### config.mk
export PLATFORM = ihp-sg13g2
export DESIGN_NAME = mem_line_bridge
export DESIGN_NICKNAME = d
export VERILOG_FILES = /design/src/rtl/mem_bridge_pkg.sv /design/src/rtl/mem_line_bridge.sv
export SDC_FILE = /design/constraint.sdc
export NUM_CORES = 1
export LEC_CHECK = 0
export BUFFER_PORTS_ARGS = -buffer_cell sg13g2_buf_2
export CORE_MARGIN = 20
export CORE_UTILIZATION = 45
export CTS_CLUSTER_DIAMETER = 80
export DETAILED_ROUTE_END_ITERATION = 6
export GPL_TIMING_DRIVEN = 0
export PLACE_DENSITY = 0.78
export SYNTH_ARGS = -nofsm -noshare
export SYNTH_HDL_FRONTEND = slang
export SYNTH_SLANG_ARGS = --single-unit
### constraint.sdc
create_clock -name clk -period 1.8 [get_ports clk]
set_clock_uncertainty 0.2 [all_clocks]
set_input_delay 0.18 -clock clk [delete_from_list [all_inputs] [get_ports clk]]
set_output_delay 0.18 -clock clk [all_outputs]
set_load 0.02 [all_outputs]
### src/rtl/mem_bridge_pkg.sv
// Shared definitions for the cache-line to narrow-bus memory bridge:
// line opcodes, default tag width and the bridge state encoding.
package mem_bridge_pkg;

  localparam int LG_MEM_TAG_ENTRIES = 4;

  localparam logic [3:0] MEM_LD_LINE = 4'd4;
  localparam logic [3:0] MEM_ST_LINE = 4'd7;

  typedef enum logic [1:0] {
    IDLE = 2'd0,
    XFER = 2'd1,
    RESP = 2'd2
  } bridge_state_t;

  // True for the opcodes that move a line over the bus.
  function automatic logic op_is_line(input logic [3:0] op);
    return (op == MEM_LD_LINE) || (op == MEM_ST_LINE);
  endfunction

endpackage

### src/rtl/mem_line_bridge.sv
// Cache-line request port to narrow pipelined memory bus bridge.
// A line request is split into BEATS bus beats; beats keep issuing while
// earlier responses are still outstanding. Responses return in order,
// one per beat, and read beats are gathered little-endian into a line.
module mem_line_bridge
  import mem_bridge_pkg::*;
#(
  parameter int CL_BITS  = 128,
  parameter int BUS_BITS = 32,
  parameter int ADDR_W   = 64,
  parameter int TAG_W    = LG_MEM_TAG_ENTRIES
) (
  input  logic                clk,
  input  logic                reset,
  input  logic                mem_req_valid,
  input  logic [ADDR_W-1:0]   mem_req_addr,
  input  logic [CL_BITS-1:0]  mem_req_store_data,
  input  logic [TAG_W-1:0]    mem_req_tag,
  input  logic [3:0]          mem_req_opcode,
  output logic                mem_rsp_valid,
  output logic [CL_BITS-1:0]  mem_rsp_load_data,
  output logic                bus_req_valid,
  input  logic                bus_req_ready,
  output logic [ADDR_W-1:0]   bus_req_addr,
  output logic                bus_req_we,
  output logic [BUS_BITS-1:0] bus_req_wdata,
  output logic [TAG_W-1:0]    bus_req_tag,
  input  logic                bus_rsp_valid,
  input  logic [BUS_BITS-1:0] bus_rsp_rdata,
  output logic                busy,
  output logic                bus_err
);

  localparam int BEATS      = CL_BITS / BUS_BITS;
  localparam int IDX_W      = (BEATS > 1) ? $clog2(BEATS) : 1;
  localparam int CNT_W      = $clog2(BEATS) + 1;
  localparam int LINE_BYTES = CL_BITS / 8;

  localparam logic [CNT_W-1:0]  BEATS_C    = CNT_W'(BEATS);
  localparam logic [ADDR_W-1:0] BEAT_BYTES = ADDR_W'(BUS_BITS / 8);
  localparam logic [ADDR_W-1:0] LINE_MASK  = ~ADDR_W'(LINE_BYTES - 1);

  bridge_state_t                   state_q;
  logic [CNT_W-1:0]                issue_cnt_q;
  logic [CNT_W-1:0]                rsp_cnt_q;
  logic [ADDR_W-1:0]               line_addr_q;
  logic [BEATS-1:0][BUS_BITS-1:0]  wline_q;
  logic [BEATS-1:0][BUS_BITS-1:0]  rline_q;
  logic [BEATS-1:0][BUS_BITS-1:0]  rline_d;
  logic [TAG_W-1:0]                tag_q;
  logic [3:0]                      op_q;
  logic [CL_BITS-1:0]              load_q;
  logic                            err_q;

  logic             issue_fire;
  logic             rsp_legal;
  logic             rsp_stray;
  logic [IDX_W-1:0] issue_idx;
  logic [IDX_W-1:0] rsp_idx;

  assign issue_idx = issue_cnt_q[IDX_W-1:0];
  assign rsp_idx   = rsp_cnt_q[IDX_W-1:0];

  // Bus request side is decoded purely from registered state, so it holds
  // steady across ready stalls without any extra holding register.
  assign bus_req_valid = (state_q == XFER) && (issue_cnt_q < BEATS_C);
  assign bus_req_addr  = line_addr_q + (ADDR_W'(issue_cnt_q) * BEAT_BYTES);
  assign bus_req_we    = (state_q == XFER) && (op_q == MEM_ST_LINE);
  assign bus_req_wdata = wline_q[issue_idx];
  assign bus_req_tag   = tag_q;

  assign issue_fire = bus_req_valid && bus_req_ready;
  // A response is only legal against a beat already accepted in an earlier cycle.
  assign rsp_legal  = bus_rsp_valid && (state_q == XFER) && (rsp_cnt_q < issue_cnt_q);
  assign rsp_stray  = bus_rsp_valid && !rsp_legal;

  assign mem_rsp_valid     = (state_q == RESP);
  assign mem_rsp_load_data = load_q;
  assign busy              = (state_q != IDLE);
  assign bus_err           = err_q;

  // Merge the arriving read beat into the gather buffer.
  always_comb begin
    rline_d = rline_q;
    if (rsp_legal && (op_q == MEM_LD_LINE)) begin
      rline_d[rsp_idx] = bus_rsp_rdata;
    end
  end

  // Gather buffer: pure data, never needs a reset value.
  always_ff @(posedge clk) begin
    rline_q <= rline_d;
  end

  // Bridge FSM: accept, issue/collect beats, pulse completion.
  always_ff @(posedge clk) begin
    if (reset) begin
      state_q     <= IDLE;
      issue_cnt_q <= '0;
      rsp_cnt_q   <= '0;
      line_addr_q <= '0;
      wline_q     <= '0;
      tag_q       <= '0;
      op_q        <= '0;
      load_q      <= '0;
      err_q       <= 1'b0;
    end else begin
      if (rsp_stray) begin
        err_q <= 1'b1;
      end
      case (state_q)
        IDLE: begin
          if (mem_req_valid) begin
            line_addr_q <= mem_req_addr & LINE_MASK;
            wline_q     <= mem_req_store_data;
            tag_q       <= mem_req_tag;
            op_q        <= mem_req_opcode;
            issue_cnt_q <= '0;
            rsp_cnt_q   <= '0;
            if (op_is_line(mem_req_opcode)) begin
              state_q <= XFER;
            end else begin
              // Unknown operation: complete at once without touching the bus.
              state_q <= RESP;
              err_q   <= 1'b1;
            end
          end
        end
        XFER: begin
          if (issue_fire) begin
            issue_cnt_q <= issue_cnt_q + CNT_W'(1);
          end
          if (rsp_legal) begin
            rsp_cnt_q <= rsp_cnt_q + CNT_W'(1);
            if ((rsp_cnt_q + CNT_W'(1)) == BEATS_C) begin
              state_q <= RESP;
              if (op_q == MEM_LD_LINE) begin
                load_q <= rline_d;
              end
            end
          end
        end
        RESP: begin
          state_q <= IDLE;
        end
        default: begin
          state_q <= IDLE;
        end
      endcase
    end
  end

endmodule

# Yosys cells after proc, flatten, opt, wreduce, memory -nomap -nowiden

Index checks and enable logic that the tools add are counted.

Register bits after elaboration: 461
Input port bits: 237
Output and inout bits: 233
Logic and storage cells: 73

$add $sub $neg: 3
Magnitude comparators: 5
Equal/unequal tests: 11
Muxes and demuxes: 20
Reduce and logical (&&, ||, !) cells: 18

Operator list:

| cell                                                                         | number |
|---|---|
| 128-bit bitwise mux                                                          | 1 |
| 128-bit two-way mux                                                          | 1 |
| 64-bit by 5-bit adder with 64-bit output                                     | 1 |
| 32-bit binary-select mux with 2-bit select                                   | 1 |
| 32-bit demux with 2-bit select                                               | 1 |
| 32-bit two-way mux                                                           | 2 |
| 4-bit by 3-bit equality test with 1-bit output, second input constant        | 4 |
| 3-bit case mux with 2 select lines                                           | 2 |
| 3-bit two-way mux                                                            | 3 |
| 3-bit AND reduction                                                          | 3 |
| 1-bit logical AND                                                            | 8 |
| 2-bit two-way mux                                                            | 4 |
| 3-bit by 1-bit adder with 3-bit output, second input constant                | 2 |
| 2-bit by 3-bit less-than comparator with 1-bit output, second input constant | 2 |
| 2-bit inequality test, second input constant                                 | 3 |
| 1-bit two-way mux                                                            | 4 |
| 2-bit case mux with 2 select lines                                           | 1 |
| 4-bit AND reduction                                                          | 1 |
| 2-bit nonzero test                                                           | 2 |
| 3-bit equality test, second input constant                                   | 1 |
| 3-bit less-than comparator                                                   | 1 |
| 3-bit less-than comparator, second input constant                            | 1 |
| 2-bit by 1-bit equality test with 1-bit output, second input constant        | 1 |
| 2-bit equality test, second input constant                                   | 1 |
| 6 further kinds                                                              | 6 |

# Longest topological paths before layout

Gate-level depths: netlist (run 1).

Depth after elaboration: 9
Depth in mapped cells: 10
Gate-level depth less buffers: 5

# Worst setup path before layout (run 1)

OpenSTA, ideal clock, no wires.

Path kind: reg2out
From: register line_addr_q[4]
To: output port bus_req_addr[60]
Arrival time: 1.336 ns
Required time: 1.420 ns
Path slack: 0.084 ns
Stages on the path, launching flop included: 11
Path buffers: 5
Path through: dfrbpq_1 > buf_8 > and4_1 > buf_4 > and4_1 > buf_4 > nand4_1 > buf_4 > buf_8 > nor4_2 > xor2_1

Cells in the longest elaborated chain, start to end: 1

Ends and longest elaborated chain:

| what                                     | line                   | RTL |
|---|---|---|
| start: declaration                       | mem_line_bridge.sv:46  | `logic [ADDR_W-1:0] line_addr_q;` |
| start signal: assignment                 | mem_line_bridge.sv:114 | `line_addr_q <= mem_req_addr & LINE_MASK;` |
| 64-bit by 5-bit adder with 64-bit output | mem_line_bridge.sv:67  | `assign bus_req_addr = line_addr_q + (ADDR_W'(issue_cnt_q) * BEAT_BYTES);` |
| end: declaration                         | mem_line_bridge.sv:24  | `output logic [ADDR_W-1:0] bus_req_addr,` |

Every way passes these cells.

# Final worst setup path (run 1)

From: register line_addr_q[22]
To: output port bus_req_addr[57]

Same word-level chain as after synthesis.

==> results by group, run 1 <==
Run status
  – Status: finished with violations
  – Failing checks: negative setup slack

Detailed routing
  – Residual DRC: 0
  – Average via count per standard cell: 5.879
  – Metal3 WL: 44760 µm
  – WL Metal4: 11500 µm
  – Via total after detailed routing: 19840
  – WL/cell: 34.28 µm
  – Total routed wirelength: 115700 µm
  – Top layer used by detailed routing: Metal5
  – DRT iter0 DRCs: 1618
  – Wire length on Metal2: 59380 µm
  – Antenna-violating nets left: 0
  – Drt first pass iters: 5

Global route
  – Vias in the first global route: 19330
  – Largest net degree at the start of global routing: 11
  – First-pass GRT wire length: 156900 µm
  – Total global routing overflow: 0
  – Antenna violations before repair: 0
  – Global Route Usage Sum: 0.1302

Cells and area
  – Layout area overhead: 49.37%
  – Final Cell Area: 0.05485 mm²
  – Final nets: 3605
  – Share of cells above drive strength 1: 0.2537
  – ANT cells: 0
  – Fillers: 3249

Power and ir drop
  – Maximum VDD drop: 29.68 mV
  – Leak: 2.097 µW
  – Power Dens Cells: 431.7 mW/mm²

Clocking
  – CTS tree: done
  – Clk sinks: 429
  – CTS Buf Count: 65
  – CTS Buffer Depth: 3
  – Worst-Skew Late Latency: 0.29 ns
  – H-tree depth: 3
  – Clock Pin Slew Worst Setup and Hold Paths: 0.02 ns
  – Root Driver: buf_16

Critical path
  – Worst-path maximum fanout: 6
  – Reg2reg start: issue_cnt_q[2]
  – Critical path class: flop to output port
  – R2R setup slack: -0.07 ns
  – Crit path launch type: flop
  – Worst Setup SP: line_addr_q[22]
  – CP required: 1.42 ns
  – Crit path DAT: 1.92 ns
  – Crit path to: bus_req_addr[57]
  – Largest delay share family, worst path: simple AND/OR/NAND/NOR gates
  – Worst reg2reg endpoint: mem_rsp_load_data[97]
  – Register-to-Register Path Depth: 15
  – Setup crit end kind: output port
  – Buf+Inv Stages, Crit Path: 6
  – Crit-path cells: buf_8 > nand4_1 > nor4_2 > nand4_1 > buf_4 > buf_8 > buf_16 > buf_2 > nor3_2 > xor2_1 > buf_2
  – Crit-path slowest cell: nor4_2
  – Crit-path max cell delay: 0.24 ns
  – Critical path depth in cells: 11

Synthesis
  – Top-area cell type share of the netlist area: 0.5723
  – Synthesized instance count: 1993
  – Synth Register Bits: 429
  – Mean Syn Cell Area: 18.43 µm²
  – Post-Syn Area: 0.03672 mm²
  – Commonest register cell after synthesis: dfrbpq_1
  – Most instantiated cells after synthesis: nand2_1, dfrbpq_1, a21oi_1
  – Top-count cell post-synth: nand2_1
  – Area leader, netlist: dfrbpq_1
  – Cell variety after synth: 35
  – Synth area leaders: dfrbpq_1, nand2_1, a21oi_1
  – Yosys warning total: 1
  – Seq/Total Area, Yosys: 0.5723

Placed design
  – RePlAce Congestion: 0.5716
  – Hpwl dp: 78800 µm
  – IO buf count: 430
  – Placed instance area: 0.04464 mm²

STA
  – Tmin final: 2.298 ns
  – Setup TNS: -16.55 ns
  – Final hold vios: 0
  – Fin crit share: 1.277
  – Max-fanout violation count: 0
  – Fmax: 435.2 MHz
  – Worst-Margin Slew: 0.2953 ns
  – RSZ-0062 raised after global routing: yes
  – Final slew viol count: 0
  – Final WS setup: -0.4978 ns
  – Final setup viols: 154
  – Rel. slew slack: 0.8822

Floorplan
  – Die width: 325.7 µm
  – Tap cell count: 0
  – Initial Util: 0.4604
  – Die area: 0.1061 mm²
  – Row count: 74
  – Core footprint: 0.07975 mm²
  – Die Ht: 325.7 µm
  – IO Count: 470

Flow run
  – Max_cap viols: 0

Min path
  – Worst hold-check path type: input port to flop
-- logic make-up (layout without fill, tap and decap cells) --
kind of cell | Yosys count | in the layout | synth area share
AND/OR/NAND/NOR | 792 | 792 | 0.1686
flip-flops | 429 | 429 | 0.5723
AO/OA/AOI/OAI | 340 | 340 | 0.08449
buffers and inverters | 240 | 1192 | 0.06893
multiplexers | 129 | 129 | 0.08113
XOR/XNOR | 61 | 61 | 0.02411
other | 2 | 431 | 0.0003953
-- area by class of cell --
class / count / area, µm² / area share
sequential: 429 / 21030 / 0.3834
multi-input combinational: 1322 / 13680 / 0.2495
timing repair buffer: 895 / 11310 / 0.2062
tie: 431 / 3128 / 0.05703
clock buffer: 67 / 3017 / 0.05501
buffer: 209 / 2562 / 0.04671
inverter: 15 / 81.65 / 0.001489
clock inverter: 6 / 39.92 / 0.0007278
-- layout by cell type, fill, tap and decap left out, types with 12 or more instances in the layout --
cell type / Yosys / layout
mux2_1: 97 / 97
a21oi_2: 0 / 40
mux4_1: 32 / 32
nand2_2: 0 / 56
buf_1: 124 / 230
dlygate4sd3_1: 0 / 231
tiehi: 1 / 429
nand4_1: 21 / 21
buf_8: 14 / 57
buf_4: 39 / 34
buf_2: 42 / 509
inv_1: 15 / 17
a21oi_1: 330 / 290
xor2_1: 22 / 22
buf_16: 6 / 110
xnor2_1: 39 / 39
nor4_2: 10 / 12
nand3_1: 22 / 22
dfrbpq_1: 429 / 421
nand2_1: 677 / 621
-- power breakdown --
part | internal, µW | switching [µW]
clock | 5380 | 2960
sequential | 13300 | 127
combinational | 843 | 1070
-- through the flow --
step	hold slack, ns	setup slack, ns	utilization	std cells	power (µW)
2_1_floorplan	0.06558	0.08408	-	2422	14270
3_3_place_gp	0.08296	-0.1304	0.5484	2852	14810
3_5_place_dp	0.08603	-0.5708	0.5597	2976	14930
4_1_cts	0.0001104	-0.5950	0.6572	3317	23460
5_1_grt	0.03116	-0.6275	0.6877	3374	24140
6_report	0.03886	-0.4978	0.6877	3374	23680
-- repair_timing --
item | CTS | global route
hold endpoints to repair | 330 | 0
setup buffers | 37 | 73
pin swaps | 25 | 82
endpoints found under the setup margin | 419 | 421
resized for setup | 134 | 285
hold buffers | 231 | 0
-- state kept, by name, indices dropped and copies added (netlist names) --
signal / flops
rline_q: 96
wline_q: 128
issue_cnt_q: 3
bus_err: 1
mem_rsp_load_data: 128
op_q: 4
rsp_cnt_q: 3
state_q: 2
bus_req_tag: 4
line_addr_q: 60
-- layer usage --
metal,GRT usage,up-vias
Metal1,-,9263
Metal2,0.3248,9409
Metal3,0.1871,1160
Metal4,0.02608,3
Metal5,0,-
-- worst min path at each step --
stage	from	cells after the start	to	slack, ns
finish	reset	3	mem_rsp_load_data[127]	0.04
floorplan	mem_req_valid	1	rsp_cnt_q[1]	0.07
global route	reset	3	mem_rsp_load_data[127]	0.03
CTS	reset	3	mem_rsp_load_data[127]	0.0001
detailed placement	mem_rsp_load_data[75]	2	mem_rsp_load_data[75]	0.09
global placement	mem_rsp_load_data[81]	2	mem_rsp_load_data[81]	0.08
-- worst register-to-register path, stage by stage (launching register included) --
cell      delay, ns
dfrbpq_2       0.19
buf_2          0.08
buf_8          0.07
nand2b_1       0.08
nand4_1        0.16
buf_1          0.11
buf_2          0.08
nor2_2         0.08
buf_1          0.10
buf_2          0.08
buf_8          0.08
buf_16         0.08
buf_8          0.08
buf_16         0.07
nand2_1        0.08
a21oi_1        0.11
Power figures use the tool's default switching activity.
==> inputs of run 2 (changes only) <==
--- a/config.mk
+++ b/config.mk
@@ -12,6 +12,8 @@
 export DETAILED_ROUTE_END_ITERATION = 6
 export GPL_TIMING_DRIVEN = 0
 export PLACE_DENSITY = 0.78
+export REMOVE_ABC_BUFFERS = 1
 export SYNTH_ARGS = -nofsm -noshare
 export SYNTH_HDL_FRONTEND = slang
 export SYNTH_SLANG_ARGS = --single-unit
+export TNS_END_PERCENT = 100
==> results by group, run 2 (synthesized netlist as in run 1, its figures left out) <==
Run status
  – Status: finished with violations (unchanged)
  – Failing checks: negative setup slack (unchanged)

Clocking
  – Worst-Skew Late Latency: 0.29 ns (about the same)
  – Clock Pin Slew Worst Setup and Hold Paths: 0.03 ns (was 0.02 ns)
  – H-tree depth: 3 (unchanged)
  – Root Driver: buf_16 (unchanged)
  – Clk sinks: 429 (unchanged)
  – CTS tree: done (unchanged)
  – CTS Buf Count: 65 (unchanged)
  – CTS Buffer Depth: 3 (unchanged)

Placed design
  – Placed instance area: 0.04308 mm² (was 0.04464 mm²)
  – Hpwl dp: 71570 µm (was 78800 µm)
  – RePlAce Congestion: 0.5939 (was 0.5716)
  – IO buf count: 463 (was 430)

Cells and area
  – Share of cells above drive strength 1: 0.2263 (was 0.2537)
  – Final design utilization: 0.6516 (was 0.6877)
  – Final Cell Area: 0.05197 mm² (was 0.05485 mm²)
  – Layout area overhead: 41.51% (was 49.37%)
  – ANT cells: 0 (unchanged)
  – Most frequent cells in the layout: nand2_1, buf_2, tiehi, dfrbpq_1, a21oi_1 (unchanged)
  – Most common cell after layout, fill and taps aside: nand2_1 (unchanged)
  – Final nets: 3500 (was 3605)

STA
  – Fmax: 431.7 MHz (was 435.2 MHz)
  – Setup TNS: -15.74 ns (was -16.55 ns)
  – Rel. slew slack: 0.8905 (was 0.8822)
  – Fin crit share: 1.287 (was 1.277)
  – Final setup viols: 52 (was 154)
  – Max-fanout violation count: 0 (unchanged)
  – Worst-Margin Slew: 0.2747 ns (was 0.2953 ns)
  – Final slew viol count: 0 (unchanged)
  – Final WS setup: -0.5164 ns (was -0.4978 ns)
  – Tmin final: 2.316 ns (was 2.298 ns)
  – Final hold vios: 0 (unchanged)
  – RSZ-0062 raised after global routing: yes (unchanged)

Detailed routing
  – Average via count per standard cell: 5.865 (was 5.879)
  – Antenna-violating nets left: 0 (unchanged)
  – WL/cell: 32.34 µm (was 34.28 µm)
  – Total routed wirelength: 105600 µm (was 115700 µm)
  – Residual DRC: 0 (unchanged)
  – DRT iter0 DRCs: 1381 (was 1618)
  – Drt first pass iters: 5 (unchanged)
  – Via total after detailed routing: 19160 (was 19840)

Min path
  – Worst hold-check path type: flop to flop (was input port to flop)
  – WHS Endpoint: mem_rsp_load_data[38] (was mem_rsp_load_data[127])
  – Worst Min Path Start: mem_rsp_load_data[38] (was reset)
  – Hold depth: 2 (was 3)

Floorplan
  – Initial Util: 0.4604 (unchanged)
  – IO Count: 470 (unchanged)
  – Die area: 0.1061 mm² (unchanged)
  – Core footprint: 0.07975 mm² (unchanged)
  – Die width: 325.7 µm (unchanged)
  – Row count: 74 (unchanged)
  – Die Ht: 325.7 µm (unchanged)
  – Tap cell count: 0 (unchanged)

Critical path
  – Crit path launch type: flop (unchanged)
  – Register-to-Register Path Depth: 12 (was 15)
  – CP required: 1.42 ns (about the same)
  – Worst reg2reg endpoint: rline_q[35] (was mem_rsp_load_data[97])
  – Critical path class: flop to output port (unchanged)
  – Worst-path maximum fanout: 3 (was 6)
  – Setup crit end kind: output port (unchanged)
  – R2R setup slack: -0.01 ns (was -0.07 ns)
  – Crit path DAT: 1.94 ns (was 1.92 ns)
  – Reg2reg start: issue_cnt_q[2] (unchanged)

Power and ir drop
  – Comb pwr share: 0.075 (was 0.081)
  – Net Sw Power: 4056 µW (was 4155 µW)
  – Maximum VDD drop: 20.26 mV (was 29.68 mV)
  – Internal: 19440 µW (was 19520 µW)
  – Switching share of power: 0.1726 (was 0.1755)
  – Reg power frac: 0.573 (was 0.567)
  – Clock power share: 0.353 (was 0.352)
  – Power Dens Cells: 452.1 mW/mm² (was 431.7 mW/mm²)
  – Leak: 2.175 µW (was 2.097 µW)

Global route
  – Global Route Usage Sum: 0.1217 (was 0.1302)
  – Vias in the first global route: 18750 (was 19330)
  – Most Crowded Layer GR: Metal2 (unchanged)
  – Grt Metal2 use: 0.3276 (was 0.3248)
  – Metal4 Usage GRT: 0.01659 (was 0.02608)
  – First-pass GRT wire length: 149300 µm (was 156900 µm)
  – Total global routing overflow: 0 (unchanged)
  – GRT Metal3 Usage: 0.1615 (was 0.1871)
  – Largest net degree at the start of global routing: 9 (was 11)
  – Antenna violations before repair: 0 (unchanged)

Flow run
  – Max_cap viols: 0 (unchanged)
## run 2: layer usage
metal / wire (µm) / vias up
Metal5: 96 / -
Metal4: 9912 / 10
Metal3: 39140 / 1080
Metal2: 56480 / 9001
Metal1: - / 9065
## run 2: worst max-delay path by stage
stage | from | to | slack [ns] | depth (start not counted)
global placement | issue_cnt_q[0] | rline_q[36] | -3.69 | 5
finish | line_addr_q[16] | bus_req_addr[31] | -0.52 | 8
CTS | line_addr_q[25] | bus_req_addr[63] | -0.26 | 9
global route | line_addr_q[34] | bus_req_addr[40] | -0.60 | 11
floorplan | issue_cnt_q[0] | rline_q[32] | -1.80 | 5
detailed placement | issue_cnt_q[0] | rline_q[5] | -0.88 | 11
## run 2: area by class of cell
cell class	count	area (µm²)
Fill cell	3587	27790
Sequential cell	429	21070
Multi-Input combinational cell	1322	13320
Timing Repair Buffer	999	11330
Tie cell	431	3128
Clock buffer	66	2994
Inverter	15	81.65
Clock inverter	4	38.10
## run 2: timing repair
item / CTS / global route
cloned: 0 / 0
setup endpoints to repair: 445 / 309
hold endpoints to repair: 332 / 0
pin swaps: 47 / 42
setup buffers: 67 / 49
resized for setup: 135 / 135
hold buffers: 231 / 0
## run 2: metrics by stage
| step | setup WS, ns | instances | hold slack (ns) | total power, µW |
|---|---|---|---|---|
| after floorplan | -1.796 | 2197 | 0.03272 | 14190 |
| after global placement | -3.691 | 2660 | 0.08188 | 14860 |
| after detailed placement | -0.8838 | 2866 | 0.08462 | 14800 |
| after CTS | -0.2633 | 3225 | 0.09179 | 23310 |
| after global routing | -0.6033 | 3266 | 0.1032 | 23980 |
| final | -0.5164 | 3266 | 0.09223 | 23490 |
## run 2: critical path, stage by stage (launching register included)
cell      delay, ns
dfrbpq_2       0.19
nand4_1        0.12
buf_2          0.13
buf_8          0.08
or3_1          0.17
nor4_2         0.25
nand4_1        0.30
xnor2_1        0.23
buf_2          0.16
## run 2: power by group through the flow
| stage | Clock [µW] | Combinational [µW] | Sequential, µW |
|---|---|---|---|
| 6_report | 8280 | 1760 | 13500 |
| 2_1_floorplan | 0 | 690 | 13500 |
| 3_5_place_dp | 0 | 1270 | 13500 |
| 5_1_grt | 8630 | 1890 | 13500 |
| 3_3_place_gp | 0 | 1330 | 13500 |
| 4_1_cts | 8240 | 1630 | 13400 |
==> inputs of run 3 (changes only) <==
--- a/config.mk
+++ b/config.mk
@@ -5,6 +5,7 @@
 export SDC_FILE = /design/constraint.sdc
 export NUM_CORES = 1
 export LEC_CHECK = 0
+export ABC_AREA = 0
 export BUFFER_PORTS_ARGS = -buffer_cell sg13g2_buf_2
 export CORE_MARGIN = 20
 export CORE_UTILIZATION = 45
==> constraint.sdc (replaced) <==
create_clock -name clk -period 1.8 [get_ports clk]
set_clock_uncertainty 0.2 [all_clocks]
set_input_delay 0.18 -clock clk [delete_from_list [all_inputs] [get_ports clk]]
set_output_delay 0.18 -clock clk [all_outputs]
set_load 0.05 [all_outputs]
==> results by group, run 3 (synthesized netlist as in run 1, its figures left out) <==
Min path
  – Hold depth: 2 (unchanged)
  – WHS Endpoint: mem_rsp_load_data[22] (was mem_rsp_load_data[38])
  – Worst hold-check path type: flop to flop (unchanged)
  – Worst Min Path Start: mem_rsp_load_data[22] (was mem_rsp_load_data[38])

Power and ir drop
  – Power Dens Cells: 446.5 mW/mm² (was 452.1 mW/mm²)
  – Maximum VDD drop: 11.20 mV (was 20.26 mV)
  – Pwr Total: 23780 µW (was 23490 µW)
  – Leak: 2.147 µW (was 2.175 µW)

Critical path
  – Register-to-Register Path Depth: 12 (unchanged)
  – CP dominant cell by count: buf_8
  – Largest delay share family, worst path: simple AND/OR/NAND/NOR gates (unchanged)
  – CP required: 1.42 ns (about the same)
  – Setup crit end kind: output port (unchanged)
  – Worst reg2reg endpoint: rline_q[83] (was rline_q[35])
  – R2R setup slack: -0.08 ns (was -0.01 ns)
  – Crit-path max cell delay: 0.28 ns (was 0.30 ns)
  – Buf+Inv Stages, Crit Path: 4 (was 3)
  – Reg2reg start: issue_cnt_q[2] (unchanged)
  – Crit-path slowest cell: nand3_1 (was nand4_1)
  – Worst Setup SP: line_addr_q[16] (unchanged)
  – Crit-path cells: nand4_1 > buf_2 > buf_1 > buf_8 > or3_1 > nor4_2 > nand3_1 > xnor2_1 > buf_8 (was nand4_1 > buf_2 > buf_8 > or3_1 > nor4_2 > nand4_1 > xnor2_1 > buf_2)
  – Crit path DAT: 2.07 ns (was 1.94 ns)
  – Worst-path maximum fanout: 3 (unchanged)
  – Crit path launch type: flop (unchanged)
  – Critical path class: flop to output port (unchanged)

Cells and area
  – Share of cells above drive strength 1: 0.2289 (was 0.2263)
  – Final design utilization: 0.6676 (was 0.6516)
  – Most common cell after layout, fill and taps aside: nand2_1 (unchanged)
  – Layout area overhead: 44.99% (was 41.51%)
  – Fillers: 3451 (was 3587)
  – Most frequent cells in the layout: nand2_1, buf_2, tiehi, dfrbpq_1, a21oi_1 (unchanged)
  – Final nets: 3511 (was 3500)
  – ANT cells: 0 (unchanged)

Floorplan
  – Die area: 0.1061 mm² (unchanged)
  – IO Count: 470 (unchanged)
  – Die width: 325.7 µm (unchanged)
  – Core footprint: 0.07975 mm² (unchanged)
  – Row count: 74 (unchanged)
  – Initial Util: 0.4604 (unchanged)
  – Die Ht: 325.7 µm (unchanged)
  – Tap cell count: 0 (unchanged)

Clocking
  – Worst-Skew Late Latency: 0.29 ns (about the same)
  – Clk sinks: 429 (unchanged)
  – Root Driver: buf_16 (unchanged)
  – CTS Buffer Depth: 3 (unchanged)
  – CTS Buf Count: 65 (unchanged)
  – H-tree depth: 3 (unchanged)
  – CTS tree: done (unchanged)
  – Clock Pin Slew Worst Setup and Hold Paths: 0.03 ns (about the same)

Global route
  – Vias in the first global route: 18750 (about the same)
  – Global Route Usage Sum: 0.1244 (was 0.1217)
  – Largest net degree at the start of global routing: 9 (unchanged)
  – First-pass GRT wire length: 152000 µm (was 149300 µm)
  – Antenna violations before repair: 0 (unchanged)
  – Total global routing overflow: 0 (unchanged)

STA
  – Fmax: 408.4 MHz (was 431.7 MHz)
  – Tmin final: 2.448 ns (was 2.316 ns)
  – Setup TNS: -18.93 ns (was -15.74 ns)
  – RSZ-0062 raised after global routing: yes (unchanged)
  – Final setup viols: 125 (was 52)
  – Fin crit share: 1.360 (was 1.287)
  – Rel. slew slack: 0.8778 (was 0.8905)
  – Final hold vios: 0 (unchanged)
  – Final WS setup: -0.6483 ns (was -0.5164 ns)
  – Worst-Margin Slew: 0.3063 ns (was 0.2747 ns)
  – Max-fanout violation count: 0 (unchanged)
  – Final slew viol count: 0 (unchanged)

Run status
  – Failing checks: negative setup slack (unchanged)
  – Status: finished with violations (unchanged)

Detailed routing
  – Residual DRC: 0 (unchanged)
  – WL/cell: 33.10 µm (was 32.34 µm)
  – Total routed wirelength: 108500 µm (was 105600 µm)
  – Average via count per standard cell: 5.956 (was 5.865)
  – Wire length on Metal2: 57150 µm (was 56480 µm)
  – Drt first pass iters: 5 (unchanged)
  – DRT iter0 DRCs: 1591 (was 1381)
  – WL Metal4: 11600 µm (was 9912 µm)
  – Metal3 WL: 39390 µm (was 39140 µm)
  – Via total after detailed routing: 19520 (was 19160)
  – Antenna-violating nets left: 0 (unchanged)

Placed design
  – RePlAce Congestion: 0.5939 (unchanged)
  – IO buf count: 463 (unchanged)
  – Hpwl dp: 71570 µm (unchanged)

Flow run
  – Max_cap viols: 0 (unchanged)
run 3: cell types whose count changed in the layout (fill, tap and decap cells not counted), sizes merged:
cell,change
buf,+11
run 3: through the flow:
stage	instance area, µm²	setup slack, ns	hold WS, ns	cells
2_1_floorplan	37390	-1.891	0.03272	2197
4_1_cts	51720	-0.3003	0.09179	3226
6_report	53240	-0.6483	0.09059	3277
3_5_place_dp	43080	-0.8838	0.08462	2866
3_3_place_gp	41590	-3.691	0.08188	2660
5_1_grt	53240	-0.6940	0.1025	3277
run 3: worst max path at each step:
stage | endpoint | slack, ns | cells after the start
after floorplan | rline_q[32] | -1.89 | 5
after global placement | rline_q[36] | -3.69 | 5
after detailed placement | rline_q[5] | -0.88 | 11
after CTS | bus_req_addr[63] | -0.30 | 9
after global routing | bus_req_addr[30] | -0.69 | 9
final | bus_req_addr[30] | -0.65 | 9
run 3: final cells by class:
class                   instances  area [µm²]  share of cell area
multi-input cells            1322       13370              0.2511
clock inverters                 4       38.10           0.0007156
flip-flops and latches        429       21060              0.3956
repair buffers               1010       12570              0.2361
inverters                      15       81.65            0.001533
clock buffers                  66        2994             0.05623
tie cells                     431        3128             0.05875
run 3: worst reg2reg max path, stage delays in order (launching register included):
cell and delay (ns):
dfrbpq_2 0.19, buf_2 0.08, buf_8 0.07, buf_16 0.06, nand2b_1 0.07, buf_1 0.07
nand3_1 0.13, a21o_2 0.19, nor4_2 0.20, buf_8 0.17, buf_8 0.09, buf_16 0.07
mux2_1 0.15
run 3: where the power goes:
part / internal [µW] / switching, µW / total [µW]
registers: 13300 / 152 / 13500
logic: 881 / 1180 / 2060
clock network: 5350 / 2910 / 8260
total: 19500 / 4240 / 23800
run 3: repair_timing:
| action | CTS | global route |
|---|---|---|
| hold buffers | 231 | 0 |
| pin swaps | 57 | 50 |
| hold endpoints to repair | 332 | 0 |
| gates resized for setup | 246 | 163 |
| setup buffers | 68 | 57 |
| setup endpoints to repair | 447 | 338 |
run 3: metal layers:
layer   vias up  global-route usage  part of all wire
Metal1     9096                   -                 -
Metal3     1264              0.1627              0.36
Metal5        -                   0            0.0032
Metal2     9116              0.3356              0.53
Metal4       42             0.01994              0.11
